[src/rtl/user_rom_reader_pkg.sv]
// Shared types and defaults for the user-domain ROM reader: FSM state encoding
// and the default timeout/burst-length parameters.
package user_rom_reader_pkg;

  typedef enum logic [1:0] {
    ST_IDLE = 2'd0,
    ST_REQ  = 2'd1,
    ST_WAIT = 2'd2,
    ST_DONE = 2'd3
  } state_e;

  localparam int unsigned DefaultTimeoutCycles = 4;
  localparam int unsigned DefaultMaxLen        = 16;

endpackage

[src/rtl/user_rom_reader.sv]
// Burst reader for the user ROM accelerator port: fetches len bytes starting at
// base, one request outstanding at a time, accumulating a wrapping sum and XOR.
module user_rom_reader
  import user_rom_reader_pkg::*;
#(
  parameter int unsigned TimeoutCycles = DefaultTimeoutCycles,
  parameter int unsigned MaxLen        = DefaultMaxLen,
  localparam int unsigned LenW         = $clog2(MaxLen + 1),
  localparam int unsigned ToW          = $clog2(TimeoutCycles + 1)
) (
  input  logic            clk_i,
  input  logic            rst_ni,
  input  logic            start_i,
  input  logic [31:0]     base_addr_i,
  input  logic [LenW-1:0] len_i,
  output logic            busy_o,
  output logic            done_o,
  output logic            err_o,
  output logic [15:0]     sum_o,
  output logic [7:0]      xor_o,
  output logic            accel_req_o,
  output logic [31:0]     accel_addr_o,
  input  logic [7:0]      accel_data_i,
  input  logic            accel_valid_i
);

  state_e            state_q, state_d;
  logic [31:0]       base_q,  base_d;
  logic [LenW-1:0]   len_q,   len_d;
  logic [LenW-1:0]   cnt_q,   cnt_d;
  logic [ToW-1:0]    to_q,    to_d;
  logic [15:0]       sum_q,   sum_d;
  logic [7:0]        xor_q,   xor_d;
  logic              err_q,   err_d;

  always_comb begin
    // NOTE: every variable gets its hold value first so no path leaves it
    // unassigned; otherwise synthesis infers a latch.
    state_d = state_q;
    base_d  = base_q;
    len_d   = len_q;
    cnt_d   = cnt_q;
    to_d    = to_q;
    sum_d   = sum_q;
    xor_d   = xor_q;
    err_d   = err_q;

    unique case (state_q)
      ST_IDLE: begin
        if (start_i) begin
          base_d  = base_addr_i;
          len_d   = (len_i > LenW'(MaxLen)) ? LenW'(MaxLen) : len_i;
          cnt_d   = '0;
          to_d    = '0;
          sum_d   = '0;
          xor_d   = '0;
          err_d   = 1'b0;
          // Clamping never turns a nonzero length into zero, so test the raw input.
          state_d = (len_i != '0) ? ST_REQ : ST_DONE;
        end
      end
      ST_REQ: begin
        to_d    = '0;
        state_d = ST_WAIT;
      end
      ST_WAIT: begin
        if (accel_valid_i) begin
          sum_d   = sum_q + {8'h00, accel_data_i};
          xor_d   = xor_q ^ accel_data_i;
          cnt_d   = cnt_q + LenW'(1);
          state_d = (({1'b0, cnt_q} + (LenW+1)'(1)) < {1'b0, len_q}) ? ST_REQ : ST_DONE;
        end else if (to_q == ToW'(TimeoutCycles - 1)) begin
          // This idle cycle is the TimeoutCycles-th one: abandon the burst.
          err_d   = 1'b1;
          state_d = ST_DONE;
        end else begin
          to_d = to_q + ToW'(1);
        end
      end
      ST_DONE: begin
        state_d = ST_IDLE;
      end
      default: state_d = ST_IDLE;
    endcase
  end

  // NOTE: the async reset clears every register so an abandoned burst leaves
  // no stale address, length or accumulator behind.
  always_ff @(posedge clk_i or negedge rst_ni) begin
    if (!rst_ni) begin
      state_q <= ST_IDLE;
      base_q  <= '0;
      len_q   <= '0;
      cnt_q   <= '0;
      to_q    <= '0;
      sum_q   <= '0;
      xor_q   <= '0;
      err_q   <= 1'b0;
    end else begin
      // NOTE: non-blocking assignments let every flop sample pre-edge values.
      state_q <= state_d;
      base_q  <= base_d;
      len_q   <= len_d;
      cnt_q   <= cnt_d;
      to_q    <= to_d;
      sum_q   <= sum_d;
      xor_q   <= xor_d;
      err_q   <= err_d;
    end
  end

  assign busy_o       = (state_q != ST_IDLE);
  assign done_o       = (state_q == ST_DONE);
  assign err_o        = err_q;
  assign sum_o        = sum_q;
  assign xor_o        = xor_q;
  assign accel_req_o  = (state_q == ST_REQ);
  // Address bus idles at zero so nothing downstream sees a stale address.
  assign accel_addr_o = accel_req_o ? (base_q + 32'(cnt_q)) : 32'h0;

endmodule

[config.mk]
export PLATFORM = ihp-sg13g2
export DESIGN_NAME = user_rom_reader
export DESIGN_NICKNAME = d
export VERILOG_FILES = /design/src/rtl/user_rom_reader_pkg.sv /design/src/rtl/user_rom_reader.sv
export SDC_FILE = /design/constraint.sdc
export NUM_CORES = 1
export LEC_CHECK = 0
export BUFFER_PORTS_ARGS = -buffer_cell sg13g2_buf_1
export CORE_ASPECT_RATIO = 0.5
export CORE_MARGIN = 22
export CORE_UTILIZATION = 45
export CTS_BUF_LIST = sg13g2_buf_4 sg13g2_buf_8
export CTS_CLUSTER_SIZE = 6
export DETAILED_ROUTE_END_ITERATION = 6
export GPL_ROUTABILITY_DRIVEN = 0
export GPL_TIMING_DRIVEN = 0
export PLACE_DENSITY = 0.76
export REMOVE_ABC_BUFFERS = 1
export SLEW_MARGIN = 20
export SYNTH_ARGS = -nofsm -noshare
export SYNTH_HDL_FRONTEND = slang
export SYNTH_SLANG_ARGS = --single-unit
[constraint.sdc]
create_clock -name clk_i -period 2.2 [get_ports clk_i]
set_clock_uncertainty 0.15 [all_clocks]
set_input_delay 0.22 -clock clk_i [delete_from_list [all_inputs] [get_ports clk_i]]
set_output_delay 0.22 -clock clk_i [all_outputs]
set_load 0.05 [all_outputs]
==> flow_summary.html, run 1 <==
<table>
<tr><th>Metric</th><th>Value</th></tr>
<tr><th colspan="2">Detailed routing</th></tr>
<tr><td>Post-route ant nets</td><td>0</td></tr>
<tr><td>Via density</td><td>5.94</td></tr>
<tr><td>Final WL</td><td>17.9 mm</td></tr>
<tr><td>Via count of the routed design</td><td>3,864</td></tr>
<tr><td>1st-pass router iterations</td><td>4</td></tr>
<tr><td>Number of design rule violations left after detail routing</td><td>0</td></tr>
<tr><td>Detail-routed net length per standard cell</td><td>27.5 um</td></tr>
<tr><td>Initial DRC Count</td><td>222</td></tr>
<tr><th colspan="2">Synthesis</th></tr>
<tr><td>Synth warn</td><td>1</td></tr>
<tr><td>Synth Instances</td><td>490</td></tr>
<tr><td>Synth Area per Inst</td><td>16.0 sq um</td></tr>
<tr><td>Sequential element share of the synthesized area</td><td>0.449</td></tr>
<tr><td>Yosys reg bits</td><td>72</td></tr>
<tr><td>Combined area of all synthesized cells</td><td>7860 sq um</td></tr>
<tr><td>Number of unique standard cell types used by synthesis</td><td>32</td></tr>
<tr><th colspan="2">Clock tree</th></tr>
<tr><td>CTS clock-pin slew for the worst setup and hold paths</td><td>0.03 ns</td></tr>
<tr><td>Number of buffers created by CTS</td><td>17</td></tr>
<tr><td>Number of buffers on the longest clock path</td><td>2</td></tr>
<tr><td>Clock network latency to the later pin of the worst-skew pair</td><td>0.23 ns</td></tr>
<tr><td>Num Clock Sinks</td><td>72</td></tr>
<tr><td>Root buffer selected by CTS</td><td>sg13g2_buf_8</td></tr>
<tr><td>TritonCTS clock tree</td><td>built</td></tr>
<tr><td>H-tree depth</td><td>4</td></tr>
<tr><th colspan="2">Power</th></tr>
<tr><td>Cell area power density</td><td>661 nW/um^2</td></tr>
<tr><td>Switching Fraction</td><td>0.356</td></tr>
<tr><td>VDD IR max</td><td>4730 uV</td></tr>
<tr><td>Leakage power</td><td>525 nW</td></tr>
<tr><td>Combinational Power Share</td><td>0.383</td></tr>
<tr><td>Fraction of power consumed by the clock network</td><td>0.154</td></tr>
<tr><td>Cell internal pwr</td><td>3.97 mW</td></tr>
<tr><td>Net switching power figure</td><td>2.20 mW</td></tr>
<tr><td>Flop pwr share</td><td>0.463</td></tr>
<tr><th colspan="2">STA</th></tr>
<tr><td>Endpoints failing hold</td><td>0</td></tr>
<tr><td>Max_slew headroom</td><td>0.885</td></tr>
<tr><td>Pins Over Slew Limit</td><td>0</td></tr>
<tr><td>Pins over their fanout limit</td><td>1</td></tr>
<tr><td>Minimum clock period after layout</td><td>2.14 ns</td></tr>
<tr><td>Worst Tran Pin Value</td><td>0.288 ns</td></tr>
<tr><td>Maximum clock frequency</td><td>0.468 GHz</td></tr>
<tr><td>Setup repair after global routing missed its margin</td><td>true</td></tr>
<tr><td>Final clock period utilization by the worst path</td><td>0.971</td></tr>
<tr><td>WHS</td><td>0.0247 ns</td></tr>
<tr><td>Total setup violations reported at the end of the flow</td><td>0</td></tr>
<tr><th colspan="2">Cells and area</th></tr>
<tr><td>Cell Count, Final, Fillers Out</td><td>650</td></tr>
<tr><td>Commonest non-fill, non-tap cells in the layout</td><td>sg13g2_buf_1 (144), sg13g2_dfrbpq_1 (71), sg13g2_nor2_1 (68)</td></tr>
<tr><td>Number of nets in the layout</td><td>693</td></tr>
<tr><td>Most common cell after layout, fill and taps aside</td><td>sg13g2_buf_1</td></tr>
<tr><td>Layout overhead on the synthesized area</td><td>18.8%</td></tr>
<tr><td>Total inserted antenna cells</td><td>0</td></tr>
<tr><td>Post-Layout Inst Area</td><td>9340 sq um</td></tr>
<tr><td>Fraction of layout instances using a drive strength above 1</td><td>0.0738</td></tr>
<tr><th colspan="2">Placed design</th></tr>
<tr><td>Number of placed instances, taps included</td><td>607</td></tr>
<tr><td>Count of buffers inserted at the top-level ports</td><td>108</td></tr>
<tr><td>Area after detailed placement</td><td>8590 sq um</td></tr>
<tr><td>Total half-perimeter wirelength after legalization and detailed placement</td><td>13.8 mm</td></tr>
<tr><th colspan="2">Floorplanning</th></tr>
<tr><td>Floorplan die height</td><td>137 um</td></tr>
<tr><td>Core region area</td><td>16,900 sq um</td></tr>
<tr><td>Number of placement rows</td><td>24</td></tr>
<tr><td>Total number of tap cells</td><td>0</td></tr>
<tr><td>Die outline width</td><td>231 um</td></tr>
<tr><td>Number of top-level pins</td><td>109</td></tr>
<tr><td>Total Die Area</td><td>31,700 sq um</td></tr>
<tr><td>Starting density of the core</td><td>0.464</td></tr>
<tr><th colspan="2">Setup path</th></tr>
<tr><td>Start-to-end type of the worst setup path</td><td>reg2out</td></tr>
<tr><td>Endpoint kind of the worst setup timing path</td><td>output pin</td></tr>
<tr><td>Maximum fanout along the worst path</td><td>5</td></tr>
<tr><td>Critical Path Source Type</td><td>flop</td></tr>
<tr><td>Worst Path Arrival</td><td>1.77 ns</td></tr>
<tr><td>Critical path data required time</td><td>1.83 ns</td></tr>
<tr><th colspan="2">Outcome</th></tr>
<tr><td>Result of the run</td><td>finished with violations</td></tr>
<tr><td>Violations in the final reports</td><td>fanout limit</td></tr>
<tr><th colspan="2">Job</th></tr>
<tr><td>Max capacitance violation total</td><td>0</td></tr>
<tr><th colspan="2">Global route</th></tr>
<tr><td>Initial antenna violation count</td><td>0</td></tr>
<tr><td>Total gr overflow</td><td>0</td></tr>
<tr><td>Number of global-route vias before repair</td><td>3,841</td></tr>
<tr><td>Global-route wire length before repair</td><td>27.0 mm</td></tr>
<tr><td>Largest net degree at the start of global routing</td><td>17</td></tr>
<tr><td>Total global-route track usage</td><td>0.0741</td></tr>
<tr><th colspan="2">Min path</th></tr>
<tr><td>HP Class</td><td>in2reg</td></tr>
</table>
-- metrics by stage --
step           setup TNS (ns)  worst slack [ns]  utilization  total power, mW
2_1_floorplan          -12.11            -0.666            -             4.49
3_3_place_gp           -57.68             -1.54        0.490             5.04
3_5_place_dp            -1.36            -0.305        0.507             5.13
4_1_cts              -0.00654          -0.00654        0.543             6.15
5_1_grt                -0.239           -0.0806        0.552             6.49
6_report                    0            0.0640        0.552             6.18
-- power groups by stage --
stage | Combinational, mW | Sequential [mW] | Clock, mW
2_1_floorplan | 1.46 | 3.03 | 0
3_3_place_gp | 2.16 | 2.88 | 0
3_5_place_dp | 2.26 | 2.87 | 0
4_1_cts | 2.32 | 2.85 | 0.975
5_1_grt | 2.57 | 2.91 | 1.01
6_report | 2.36 | 2.86 | 0.952
-- timing repair --
| item | 4_1_cts | 5_1_grt |
|---|---|---|
| hold endpoints to repair | 2 | 0 |
| resized for setup | 17 | 19 |
| setup buffers | 9 | 7 |
| pin swaps | 6 | 8 |
| hold buffers | 2 | 0 |
| gates cloned | 0 | 0 |
| endpoints found under the setup margin | 25 | 19 |
-- cell usage after synthesis, drive strengths merged --
library cell  count  area (sq um)
xnor2            26           377
nand3            15           136
nand2b           11          99.8
mux2             32           581
buf              32           354
and3              3          38.1
xor2             27           392
a21oi            15           136
o21ai            40           363
nor2             74           541
nand2            52           377
or2               2          18.1
or3               1          12.7
a21o             12           152
nor3             10          98.0
inv              14          76.2
nand3b            3          38.1
and2             14           127
dfrbpq           72          3530
nor4              4          43.5
nor2b             5          45.4
and4              5          72.6
a22oi             6          65.1
or4               4          58.1
a221oi            4          58.1
nand4             7          76.2
-- critical path, cell delays in order (launching register included) --
cell	delay [ns]
sg13g2_dfrbpq_2	0.20
sg13g2_buf_2	0.08
sg13g2_and3_1	0.13
sg13g2_a221oi_1	0.06
sg13g2_o21ai_1	0.11
sg13g2_buf_2	0.11
sg13g2_nand4_1	0.10
sg13g2_buf_2	0.12
sg13g2_nor3_2	0.08
sg13g2_buf_2	0.13
sg13g2_nand4_1	0.11
sg13g2_xor2_1	0.13
sg13g2_nor2_2	0.07
sg13g2_buf_8	0.10
-- path summary, 6_finish.rpt --
kind / end / cells past startpoint / from / slack (ns)
setup / recovery: accel_addr_o[31] / 13 / cnt_q[0]$_DFFE_PN0P_ / 0.06
hold / removal: base_q[7]$_DFFE_PN0P_ / 2 / base_addr_i[7] / 0.02
setup reg to reg: sum_o[7]$_DFFE_PN0P_ / 11 / state_q[0]$_DFFE_PN0P_ / 0.35
hold reg to reg: to_q[2]$_DFFE_PN0P_ / 1 / to_q[2]$_DFFE_PN0P_ / 0.14
max in group asynchronous: to_q[0]$_DFFE_PN0P_ / 4 / rst_ni / 1.09
min in group asynchronous: len_q[3]$_DFFE_PN0P_ / 2 / rst_ni / 0.22
-- layer usage --
metal   routed length, um  up-vias  share of wire  GRT usage
Metal1                  -     2029              -          -
Metal5                  0        -              0          0
Metal4                357        0          0.020          0
Metal2              10500     1770           0.59      0.204
Metal3               6980       65           0.39      0.104
-- cells by family (layout without fill, tap and decap cells) --
| group | Yosys count | count (layout) | synth area share |
|---|---|---|---|
| buf+inv | 46 | 206 | 0.0547 |
| compound gates | 77 | 77 | 0.0985 |
| mux | 32 | 32 | 0.0738 |
| xor+xnor | 53 | 53 | 0.0978 |
| simple gates | 210 | 210 | 0.227 |
| flops | 72 | 72 | 0.449 |
-- state kept, by name (all words and copies together), names as in the netlist --
signal / cells
xor_o: 8
base_q: 32
to_q: 3
len_q: 5
sum_o: 16
err_o: 1
cnt_q: 5
state_q: 2
-- layout make-up --
class                      count  area [sq um]
sequential                    72          3530
timing repair buffer         167          1370
fill                         941          7600
clock inverter                 8          43.5
inverter                      14          76.2
clock buffer                  17           401
multi-input combinational    372          3930
No activity file was read; power rests on OpenSTA's default activity.
==> run 2, diff against run 1 <==
--- a/config.mk
+++ b/config.mk
@@ -8,13 +8,13 @@
 export BUFFER_PORTS_ARGS = -buffer_cell sg13g2_buf_1
 export CORE_ASPECT_RATIO = 0.5
 export CORE_MARGIN = 22
-export CORE_UTILIZATION = 45
+export CORE_UTILIZATION = 50
 export CTS_BUF_LIST = sg13g2_buf_4 sg13g2_buf_8
 export CTS_CLUSTER_SIZE = 6
 export DETAILED_ROUTE_END_ITERATION = 6
 export GPL_ROUTABILITY_DRIVEN = 0
 export GPL_TIMING_DRIVEN = 0
-export PLACE_DENSITY = 0.76
+export PLACE_DENSITY = 0.82
 export REMOVE_ABC_BUFFERS = 1
 export SLEW_MARGIN = 20
 export SYNTH_ARGS = -nofsm -noshare
==> flow_summary.html, run 2 (synthesis results as in run 1) <==
<table>
<tr><th>Metric</th><th>Value</th></tr>
<tr><th colspan="2">Setup path</th></tr>
<tr><td>Reg2Reg Launch Point</td><td>state_q[1]$_DFFE_PN0P_</td></tr>
<tr><td>End of the critical path</td><td>accel_addr_o[27]</td></tr>
<tr><td>Maximum fanout along the worst path</td><td>4</td></tr>
<tr><td>Critical Path Source Type</td><td>flop</td></tr>
<tr><td>Reg-to-reg critical path endpoint</td><td>sum_o[7]$_DFFE_PN0P_</td></tr>
<tr><td>Worst setup slack for register-to-register paths</td><td>0.34 ns</td></tr>
<tr><td>Critical path data required time</td><td>1.83 ns</td></tr>
<tr><td>Endpoint kind of the worst setup timing path</td><td>output pin</td></tr>
<tr><td>Start-to-end type of the worst setup path</td><td>reg2out</td></tr>
<tr><td>Worst Path Arrival</td><td>1.76 ns</td></tr>
<tr><td>Reg2reg path depth</td><td>10</td></tr>
<tr><td>Setup crit start</td><td>cnt_q[0]$_DFFE_PN0P_</td></tr>
<tr><th colspan="2">STA</th></tr>
<tr><td>Pins Over Slew Limit</td><td>0</td></tr>
<tr><td>Total setup violations reported at the end of the flow</td><td>0</td></tr>
<tr><td>Setup repair after global routing missed its margin</td><td>true</td></tr>
<tr><td>Endpoints failing hold</td><td>0</td></tr>
<tr><td>Minimum clock period after layout</td><td>2.13 ns</td></tr>
<tr><td>Worst Tran Pin Value</td><td>0.303 ns</td></tr>
<tr><td>Maximum clock frequency</td><td>0.469 GHz</td></tr>
<tr><td>Final clock period utilization by the worst path</td><td>0.969</td></tr>
<tr><td>Post-route worst setup slack</td><td>0.0685 ns</td></tr>
<tr><td>Max_slew headroom</td><td>0.879</td></tr>
<tr><td>Aggregate negative setup slack</td><td>0 ns</td></tr>
<tr><td>Pins over their fanout limit</td><td>1</td></tr>
<tr><th colspan="2">Min path</th></tr>
<tr><td>HP Class</td><td>in2reg</td></tr>
<tr><th colspan="2">Cells and area</th></tr>
<tr><td>Total inserted antenna cells</td><td>0</td></tr>
<tr><td>Top reg by flops</td><td>base_q</td></tr>
<tr><td>Post-Layout Inst Area</td><td>9420 sq um</td></tr>
<tr><td>Number of flip-flops in the largest register</td><td>32</td></tr>
<tr><td>Fraction of layout instances using a drive strength above 1</td><td>0.0724</td></tr>
<tr><td>Number of nets in the layout</td><td>706</td></tr>
<tr><td>Layout overhead on the synthesized area</td><td>19.8%</td></tr>
<tr><td>Commonest non-fill, non-tap cells in the layout</td><td>sg13g2_buf_1 (161), sg13g2_nor2_1 (70), sg13g2_dfrbpq_1 (68)</td></tr>
<tr><td>Most common cell after layout, fill and taps aside</td><td>sg13g2_buf_1</td></tr>
<tr><th colspan="2">Clock tree</th></tr>
<tr><td>CTS clock-pin slew for the worst setup and hold paths</td><td>0.03 ns</td></tr>
<tr><td>Root buffer selected by CTS</td><td>sg13g2_buf_8</td></tr>
<tr><td>Clock network latency to the later pin of the worst-skew pair</td><td>0.23 ns</td></tr>
<tr><td>Number of buffers created by CTS</td><td>17</td></tr>
<tr><td>H-tree depth</td><td>4</td></tr>
<tr><td>Num Clock Sinks</td><td>72</td></tr>
<tr><td>Number of buffers on the longest clock path</td><td>2</td></tr>
<tr><td>TritonCTS clock tree</td><td>built</td></tr>
<tr><th colspan="2">Global route</th></tr>
<tr><td>Global-route wire length before repair</td><td>26.2 mm</td></tr>
<tr><td>Total global-route track usage</td><td>0.0784</td></tr>
<tr><td>Number of global-route vias before repair</td><td>3,882</td></tr>
<tr><td>Total gr overflow</td><td>0</td></tr>
<tr><td>Largest net degree at the start of global routing</td><td>17</td></tr>
<tr><td>Initial antenna violation count</td><td>0</td></tr>
<tr><th colspan="2">Floorplanning</th></tr>
<tr><td>Number of top-level pins</td><td>109</td></tr>
<tr><td>Number of placement rows</td><td>23</td></tr>
<tr><td>Floorplan die height</td><td>133 um</td></tr>
<tr><td>Total number of tap cells</td><td>0</td></tr>
<tr><td>Total Die Area</td><td>29,400 sq um</td></tr>
<tr><td>Core region area</td><td>15,400 sq um</td></tr>
<tr><td>Die outline width</td><td>221 um</td></tr>
<tr><td>Starting density of the core</td><td>0.511</td></tr>
<tr><th colspan="2">Detailed routing</th></tr>
<tr><td>Number of design rule violations left after detail routing</td><td>0</td></tr>
<tr><td>Via count of the routed design</td><td>3,918</td></tr>
<tr><td>Final WL</td><td>17.6 mm</td></tr>
<tr><td>Detail-routed net length per standard cell</td><td>26.5 um</td></tr>
<tr><td>Post-route ant nets</td><td>0</td></tr>
<tr><td>Detailed-routed wire length on Metal4</td><td>475 um</td></tr>
<tr><td>Initial DRC Count</td><td>243</td></tr>
<tr><td>1st-pass router iterations</td><td>4</td></tr>
<tr><td>Via density</td><td>5.91</td></tr>
<tr><td>Wire length on Metal2</td><td>10.1 mm</td></tr>
<tr><td>Wire length on Metal3</td><td>6.95 mm</td></tr>
<tr><th colspan="2">Power</th></tr>
<tr><td>VDD IR max</td><td>21,200 uV</td></tr>
<tr><td>Leakage power</td><td>431 nW</td></tr>
<tr><td>Cell area power density</td><td>659 nW/um^2</td></tr>
<tr><td>Post-route total power</td><td>6.21 mW</td></tr>
<tr><th colspan="2">Outcome</th></tr>
<tr><td>Violations in the final reports</td><td>fanout limit</td></tr>
<tr><td>Result of the run</td><td>finished with violations</td></tr>
<tr><th colspan="2">Placed design</th></tr>
<tr><td>Total half-perimeter wirelength after legalization and detailed placement</td><td>13.4 mm</td></tr>
<tr><td>Pre-CTS WS</td><td>-0.225 ns</td></tr>
<tr><td>Area after detailed placement</td><td>8610 sq um</td></tr>
<tr><td>Count of buffers inserted at the top-level ports</td><td>108</td></tr>
<tr><th colspan="2">Job</th></tr>
<tr><td>Max capacitance violation total</td><td>0</td></tr>
</table>
run 2: area by class of cell:
type                    instances  area (sq um)
clock inverters                 8          43.5
repair buffers                180          1430
fillers                       790          5980
clock buffers                  17           401
multi-input cells             372          3940
flip-flops and latches         72          3530
inverters                      14          76.2
run 2: worst min-delay path by stage:
| stage | depth (start not counted) | startpoint | endpoint | slack (ns) |
|---|---|---|---|---|
| floorplan | 1 | to_q[2]$_DFFE_PN0P_ | to_q[2]$_DFFE_PN0P_ | 0.11 |
| global placement | 1 | to_q[2]$_DFFE_PN0P_ | to_q[2]$_DFFE_PN0P_ | 0.13 |
| detailed placement | 1 | to_q[2]$_DFFE_PN0P_ | to_q[2]$_DFFE_PN0P_ | 0.14 |
| CTS | 2 | base_addr_i[23] | base_q[23]$_DFFE_PN0P_ | 0.01 |
| global route | 2 | base_addr_i[10] | base_q[10]$_DFFE_PN0P_ | 0.008 |
| finish | 2 | base_addr_i[5] | base_q[5]$_DFFE_PN0P_ | 0.03 |
run 2: critical path: stages (launching register included):
cell	delay (ns)
sg13g2_dfrbpq_2	0.20
sg13g2_buf_8	0.07
sg13g2_a21o_1	0.13
sg13g2_a221oi_1	0.10
sg13g2_o21ai_1	0.11
sg13g2_buf_2	0.11
sg13g2_nand4_1	0.10
sg13g2_buf_2	0.11
sg13g2_nor3_2	0.13
sg13g2_buf_2	0.14
sg13g2_nand2_2	0.06
sg13g2_xor2_1	0.11
sg13g2_nor2_2	0.08
sg13g2_buf_8	0.10
run 2: power by group:
| part | internal (mW) | switching [mW] |
|---|---|---|
| Clock | 0.572 | 0.370 |
| Sequential | 2.52 | 0.340 |
| Combinational | 0.900 | 1.51 |
run 2: metal layers:
layer | GRT usage | part of all wire | vias up
Metal5 | 0 | 0.00011 | -
Metal4 | 0.00184 | 0.027 | 2
Metal3 | 0.112 | 0.40 | 78
Metal2 | 0.212 | 0.58 | 1788
Metal1 | - | - | 2050
run 2: through the flow:
stage / instances / utilization / hold slack (ns)
floorplan: 458 / - / 0.115
global placement: 566 / 0.539 / 0.132
detailed placement: 609 / 0.559 / 0.137
CTS: 643 / 0.597 / 0.0106
global route: 663 / 0.612 / 0.00756
finish: 663 / 0.612 / 0.0289
run 2: repair_timing:
| item | CTS | global route |
|---|---|---|
| endpoints found under the setup margin | 25 | 15 |
| setup buffers | 7 | 19 |
| hold buffers | 2 | 1 |
| pin swaps | 5 | 11 |
| hold endpoints to repair | 2 | 1 |
| gates resized for setup | 17 | 19 |
==> run 3, diff against run 2 <==
--- a/config.mk
+++ b/config.mk
@@ -10,6 +10,7 @@
 export CORE_MARGIN = 22
 export CORE_UTILIZATION = 50
 export CTS_BUF_LIST = sg13g2_buf_4 sg13g2_buf_8
+export CTS_CLUSTER_DIAMETER = 30
 export CTS_CLUSTER_SIZE = 6
 export DETAILED_ROUTE_END_ITERATION = 6
 export GPL_ROUTABILITY_DRIVEN = 0
==> constraint.sdc (replaced) <==
create_clock -name clk_i -period 2.56 [get_ports clk_i]
set_clock_uncertainty 0.15 [all_clocks]
set_input_delay 0.256 -clock clk_i [delete_from_list [all_inputs] [get_ports clk_i]]
set_output_delay 0.256 -clock clk_i [all_outputs]
set_load 0.05 [all_outputs]
==> flow_summary.html, run 3 (synthesis results as in run 1) <==
<table>
<tr><th>Metric</th><th>Value</th></tr>
<tr><th colspan="2">Setup path</th></tr>
<tr><td>Critical Path Source Type</td><td>flop</td></tr>
<tr><td>Endpoint kind of the worst setup timing path</td><td>output pin</td></tr>
<tr><td>Start-to-end type of the worst setup path</td><td>reg2out</td></tr>
<tr><td>Maximum fanout along the worst path</td><td>8</td></tr>
<tr><td>Slowest CP cell</td><td>sg13g2_dfrbpq_1</td></tr>
<tr><td>Worst Path Arrival</td><td>2.01 ns</td></tr>
<tr><td>Critical path data required time</td><td>2.15 ns</td></tr>
<tr><td>Ordered cell list for the critical path</td><td>buf_1 &gt; a21o_1 &gt; a221oi_1 &gt; o21ai_1 &gt; buf_2 &gt; nand4_1 &gt; buf_2 &gt; nor3_2 &gt; buf_2 &gt; nand2_1 &gt; xor2_1 &gt; nor2_1 &gt; buf_2</td></tr>
<tr><td>Delay contributed by the slowest stage of the critical path</td><td>0.21 ns</td></tr>
<tr><td>Worst path most repeated cell</td><td>sg13g2_buf_2</td></tr>
<tr><th colspan="2">Cells and area</th></tr>
<tr><td>Fillcell total</td><td>823</td></tr>
<tr><td>Fraction of layout instances using a drive strength above 1</td><td>0.0455</td></tr>
<tr><td>Most common cell after layout, fill and taps aside</td><td>sg13g2_buf_1</td></tr>
<tr><td>Layout overhead on the synthesized area</td><td>15.7%</td></tr>
<tr><td>Number of nets in the layout</td><td>681</td></tr>
<tr><td>Top reg by flops</td><td>base_q</td></tr>
<tr><td>Number of flip-flops in the largest register</td><td>32</td></tr>
<tr><td>Total inserted antenna cells</td><td>0</td></tr>
<tr><td>Commonest non-fill, non-tap cells in the layout</td><td>sg13g2_buf_1 (146), sg13g2_nor2_1 (73), sg13g2_dfrbpq_1 (72)</td></tr>
<tr><th colspan="2">Clock tree</th></tr>
<tr><td>Clock network latency to the later pin of the worst-skew pair</td><td>0.23 ns</td></tr>
<tr><td>CTS clock-pin slew for the worst setup and hold paths</td><td>0.03 ns</td></tr>
<tr><td>Hold buffers post-CTS</td><td>0</td></tr>
<tr><td>Number of buffers on the longest clock path</td><td>2</td></tr>
<tr><td>Number of buffers created by CTS</td><td>17</td></tr>
<tr><td>Num Clock Sinks</td><td>72</td></tr>
<tr><td>Root buffer selected by CTS</td><td>sg13g2_buf_8</td></tr>
<tr><td>TritonCTS clock tree</td><td>built</td></tr>
<tr><td>H-tree depth</td><td>4</td></tr>
<tr><th colspan="2">Detailed routing</th></tr>
<tr><td>Final WL</td><td>17.0 mm</td></tr>
<tr><td>Detailed-routed wire length on Metal4</td><td>359 um</td></tr>
<tr><td>Number of design rule violations left after detail routing</td><td>0</td></tr>
<tr><td>Via count of the routed design</td><td>3,800</td></tr>
<tr><td>1st-pass router iterations</td><td>4</td></tr>
<tr><td>Wire length on Metal2</td><td>9.73 mm</td></tr>
<tr><td>Via density</td><td>5.96</td></tr>
<tr><td>Detail-routed net length per standard cell</td><td>26.6 um</td></tr>
<tr><td>Initial DRC Count</td><td>225</td></tr>
<tr><td>Post-route ant nets</td><td>0</td></tr>
<tr><td>Wire length on Metal3</td><td>6.88 mm</td></tr>
<tr><th colspan="2">STA</th></tr>
<tr><td>Maximum clock frequency</td><td>0.414 GHz</td></tr>
<tr><td>Final clock period utilization by the worst path</td><td>0.944</td></tr>
<tr><td>Minimum clock period after layout</td><td>2.42 ns</td></tr>
<tr><td>Max_slew headroom</td><td>0.879</td></tr>
<tr><td>WHS</td><td>0.0344 ns</td></tr>
<tr><td>Total setup violations reported at the end of the flow</td><td>0</td></tr>
<tr><td>Worst Tran Pin Value</td><td>0.304 ns</td></tr>
<tr><td>Pins Over Slew Limit</td><td>0</td></tr>
<tr><td>Endpoints failing hold</td><td>0</td></tr>
<tr><td>Pins over their fanout limit</td><td>1</td></tr>
<tr><th colspan="2">Global route</th></tr>
<tr><td>Global-route wire length before repair</td><td>26.0 mm</td></tr>
<tr><td>Global routing's busiest layer</td><td>Metal2</td></tr>
<tr><td>GRT Metal4 Usage</td><td>0.00184</td></tr>
<tr><td>Number of global-route vias before repair</td><td>3,856</td></tr>
<tr><td>Metal2 track demand over resource</td><td>0.210</td></tr>
<tr><td>Largest net degree at the start of global routing</td><td>17</td></tr>
<tr><td>Total gr overflow</td><td>0</td></tr>
<tr><td>Total global-route track usage</td><td>0.0778</td></tr>
<tr><td>Initial antenna violation count</td><td>0</td></tr>
<tr><td>Global-route track usage on Metal3</td><td>0.112</td></tr>
<tr><th colspan="2">Floorplanning</th></tr>
<tr><td>Floorplan die height</td><td>133 um</td></tr>
<tr><td>Number of placement rows</td><td>23</td></tr>
<tr><td>Number of top-level pins</td><td>109</td></tr>
<tr><td>Total number of tap cells</td><td>0</td></tr>
<tr><td>Starting density of the core</td><td>0.511</td></tr>
<tr><td>Die outline width</td><td>221 um</td></tr>
<tr><td>Total Die Area</td><td>29,400 sq um</td></tr>
<tr><td>Core region area</td><td>15,400 sq um</td></tr>
<tr><th colspan="2">Outcome</th></tr>
<tr><td>Violations in the final reports</td><td>fanout limit</td></tr>
<tr><td>Result of the run</td><td>finished with violations</td></tr>
<tr><th colspan="2">Placed design</th></tr>
<tr><td>Total half-perimeter wirelength after legalization and detailed placement</td><td>13.4 mm</td></tr>
<tr><td>Count of buffers inserted at the top-level ports</td><td>108</td></tr>
<tr><th colspan="2">Power</th></tr>
<tr><td>VDD IR max</td><td>16,900 uV</td></tr>
<tr><td>Cell area power density</td><td>573 nW/um^2</td></tr>
<tr><td>Post-route total power</td><td>5.21 mW</td></tr>
<tr><td>Leakage power</td><td>442 nW</td></tr>
<tr><th colspan="2">Min path</th></tr>
<tr><td>HP Class</td><td>in2reg</td></tr>
<tr><th colspan="2">Job</th></tr>
<tr><td>Max capacitance violation total</td><td>0</td></tr>
</table>
-- run 3: changes by cell type in the layout (fill, tap and decap cells not counted), moves of 2 or more --
cell / delta
sg13g2_nand2_1: +2
sg13g2_dlygate4sd3_1: -3
sg13g2_dfrbpq_2: -4
sg13g2_nor2_2: -3
sg13g2_nand2_2: -2
sg13g2_dfrbpq_1: +4
sg13g2_buf_4: -2
sg13g2_nor2_1: +3
sg13g2_buf_8: -4
sg13g2_buf_1: -15
-- run 3: final timing paths --
| check | startpoint | to | slack [ns] | cells past startpoint |
|---|---|---|---|---|
| min in group asynchronous | rst_ni | state_q[0]$_DFFE_PN0P_ | 0.27 | 2 |
| min reg2reg | to_q[2]$_DFFE_PN0P_ | to_q[2]$_DFFE_PN0P_ | 0.15 | 1 |
| max | cnt_q[0]$_DFFE_PN0P_ | accel_addr_o[28] | 0.14 | 13 |
| max reg2reg | state_q[1]$_DFFE_PN0P_ | sum_o[7]$_DFFE_PN0P_ | 0.70 | 10 |
| max in group asynchronous | rst_ni | sum_o[10]$_DFFE_PN0P_ | 1.40 | 4 |
| min | base_addr_i[25] | base_q[25]$_DFFE_PN0P_ | 0.03 | 3 |
-- run 3: stage by stage --
stage          TNS (ns)  cell area (sq um)  cells  setup WS [ns]  utilization
6_report              0               9100    638          0.143        0.591
3_3_place_gp     -24.78               8290    566          -1.15        0.539
2_1_floorplan     -1.83               7510    458         -0.306            -
5_1_grt        -0.00857               9100    638       -0.00857        0.591
4_1_cts               0               9070    636         0.0163        0.589
3_5_place_dp          0               8610    609         0.0991        0.559
-- run 3: cell type report --
cell class / count / area [sq um] / area share
multi-input combinational: 372 / 3910 / 0.430
inverter: 14 / 76.2 / 0.00838
sequential: 72 / 3530 / 0.388
clock buffer: 17 / 401 / 0.0441
timing repair buffer: 155 / 1140 / 0.125
clock inverter: 8 / 43.5 / 0.00479
-- run 3: what timing repair did --
action	4_1_cts	5_1_grt
pin swaps	2	2
endpoints found under the setup margin	5	12
gates resized for setup	0	7
setup buffers	2	2
-- run 3: worst max-delay path: cells and delay by family, from the launching register on --
| family | cells | cell delay [ns] |
|---|---|---|
| buffers and inverters | 5 | 0.69 |
| and+or+nand+nor | 4 | 0.40 |
| AOI/OAI and AO/OA | 3 | 0.38 |
| DFF | 1 | 0.21 |
| xor gates and xnor gates | 1 | 0.10 |
-- run 3: power breakdown --
group          internal [mW]  switching, mW  total (mW)
Combinational          0.698           1.26        1.95
Sequential              2.16          0.288        2.45
Clock                  0.492          0.319       0.811
Total                   3.35           1.86        5.21
-- run 3: per-layer routing --
| metal | share of wire | up-vias |
|---|---|---|
| Metal1 | - | 2000 |
| Metal2 | 0.57 | 1739 |
| Metal4 | 0.021 | 0 |
| Metal5 | 0 | - |
| Metal3 | 0.41 | 61 |
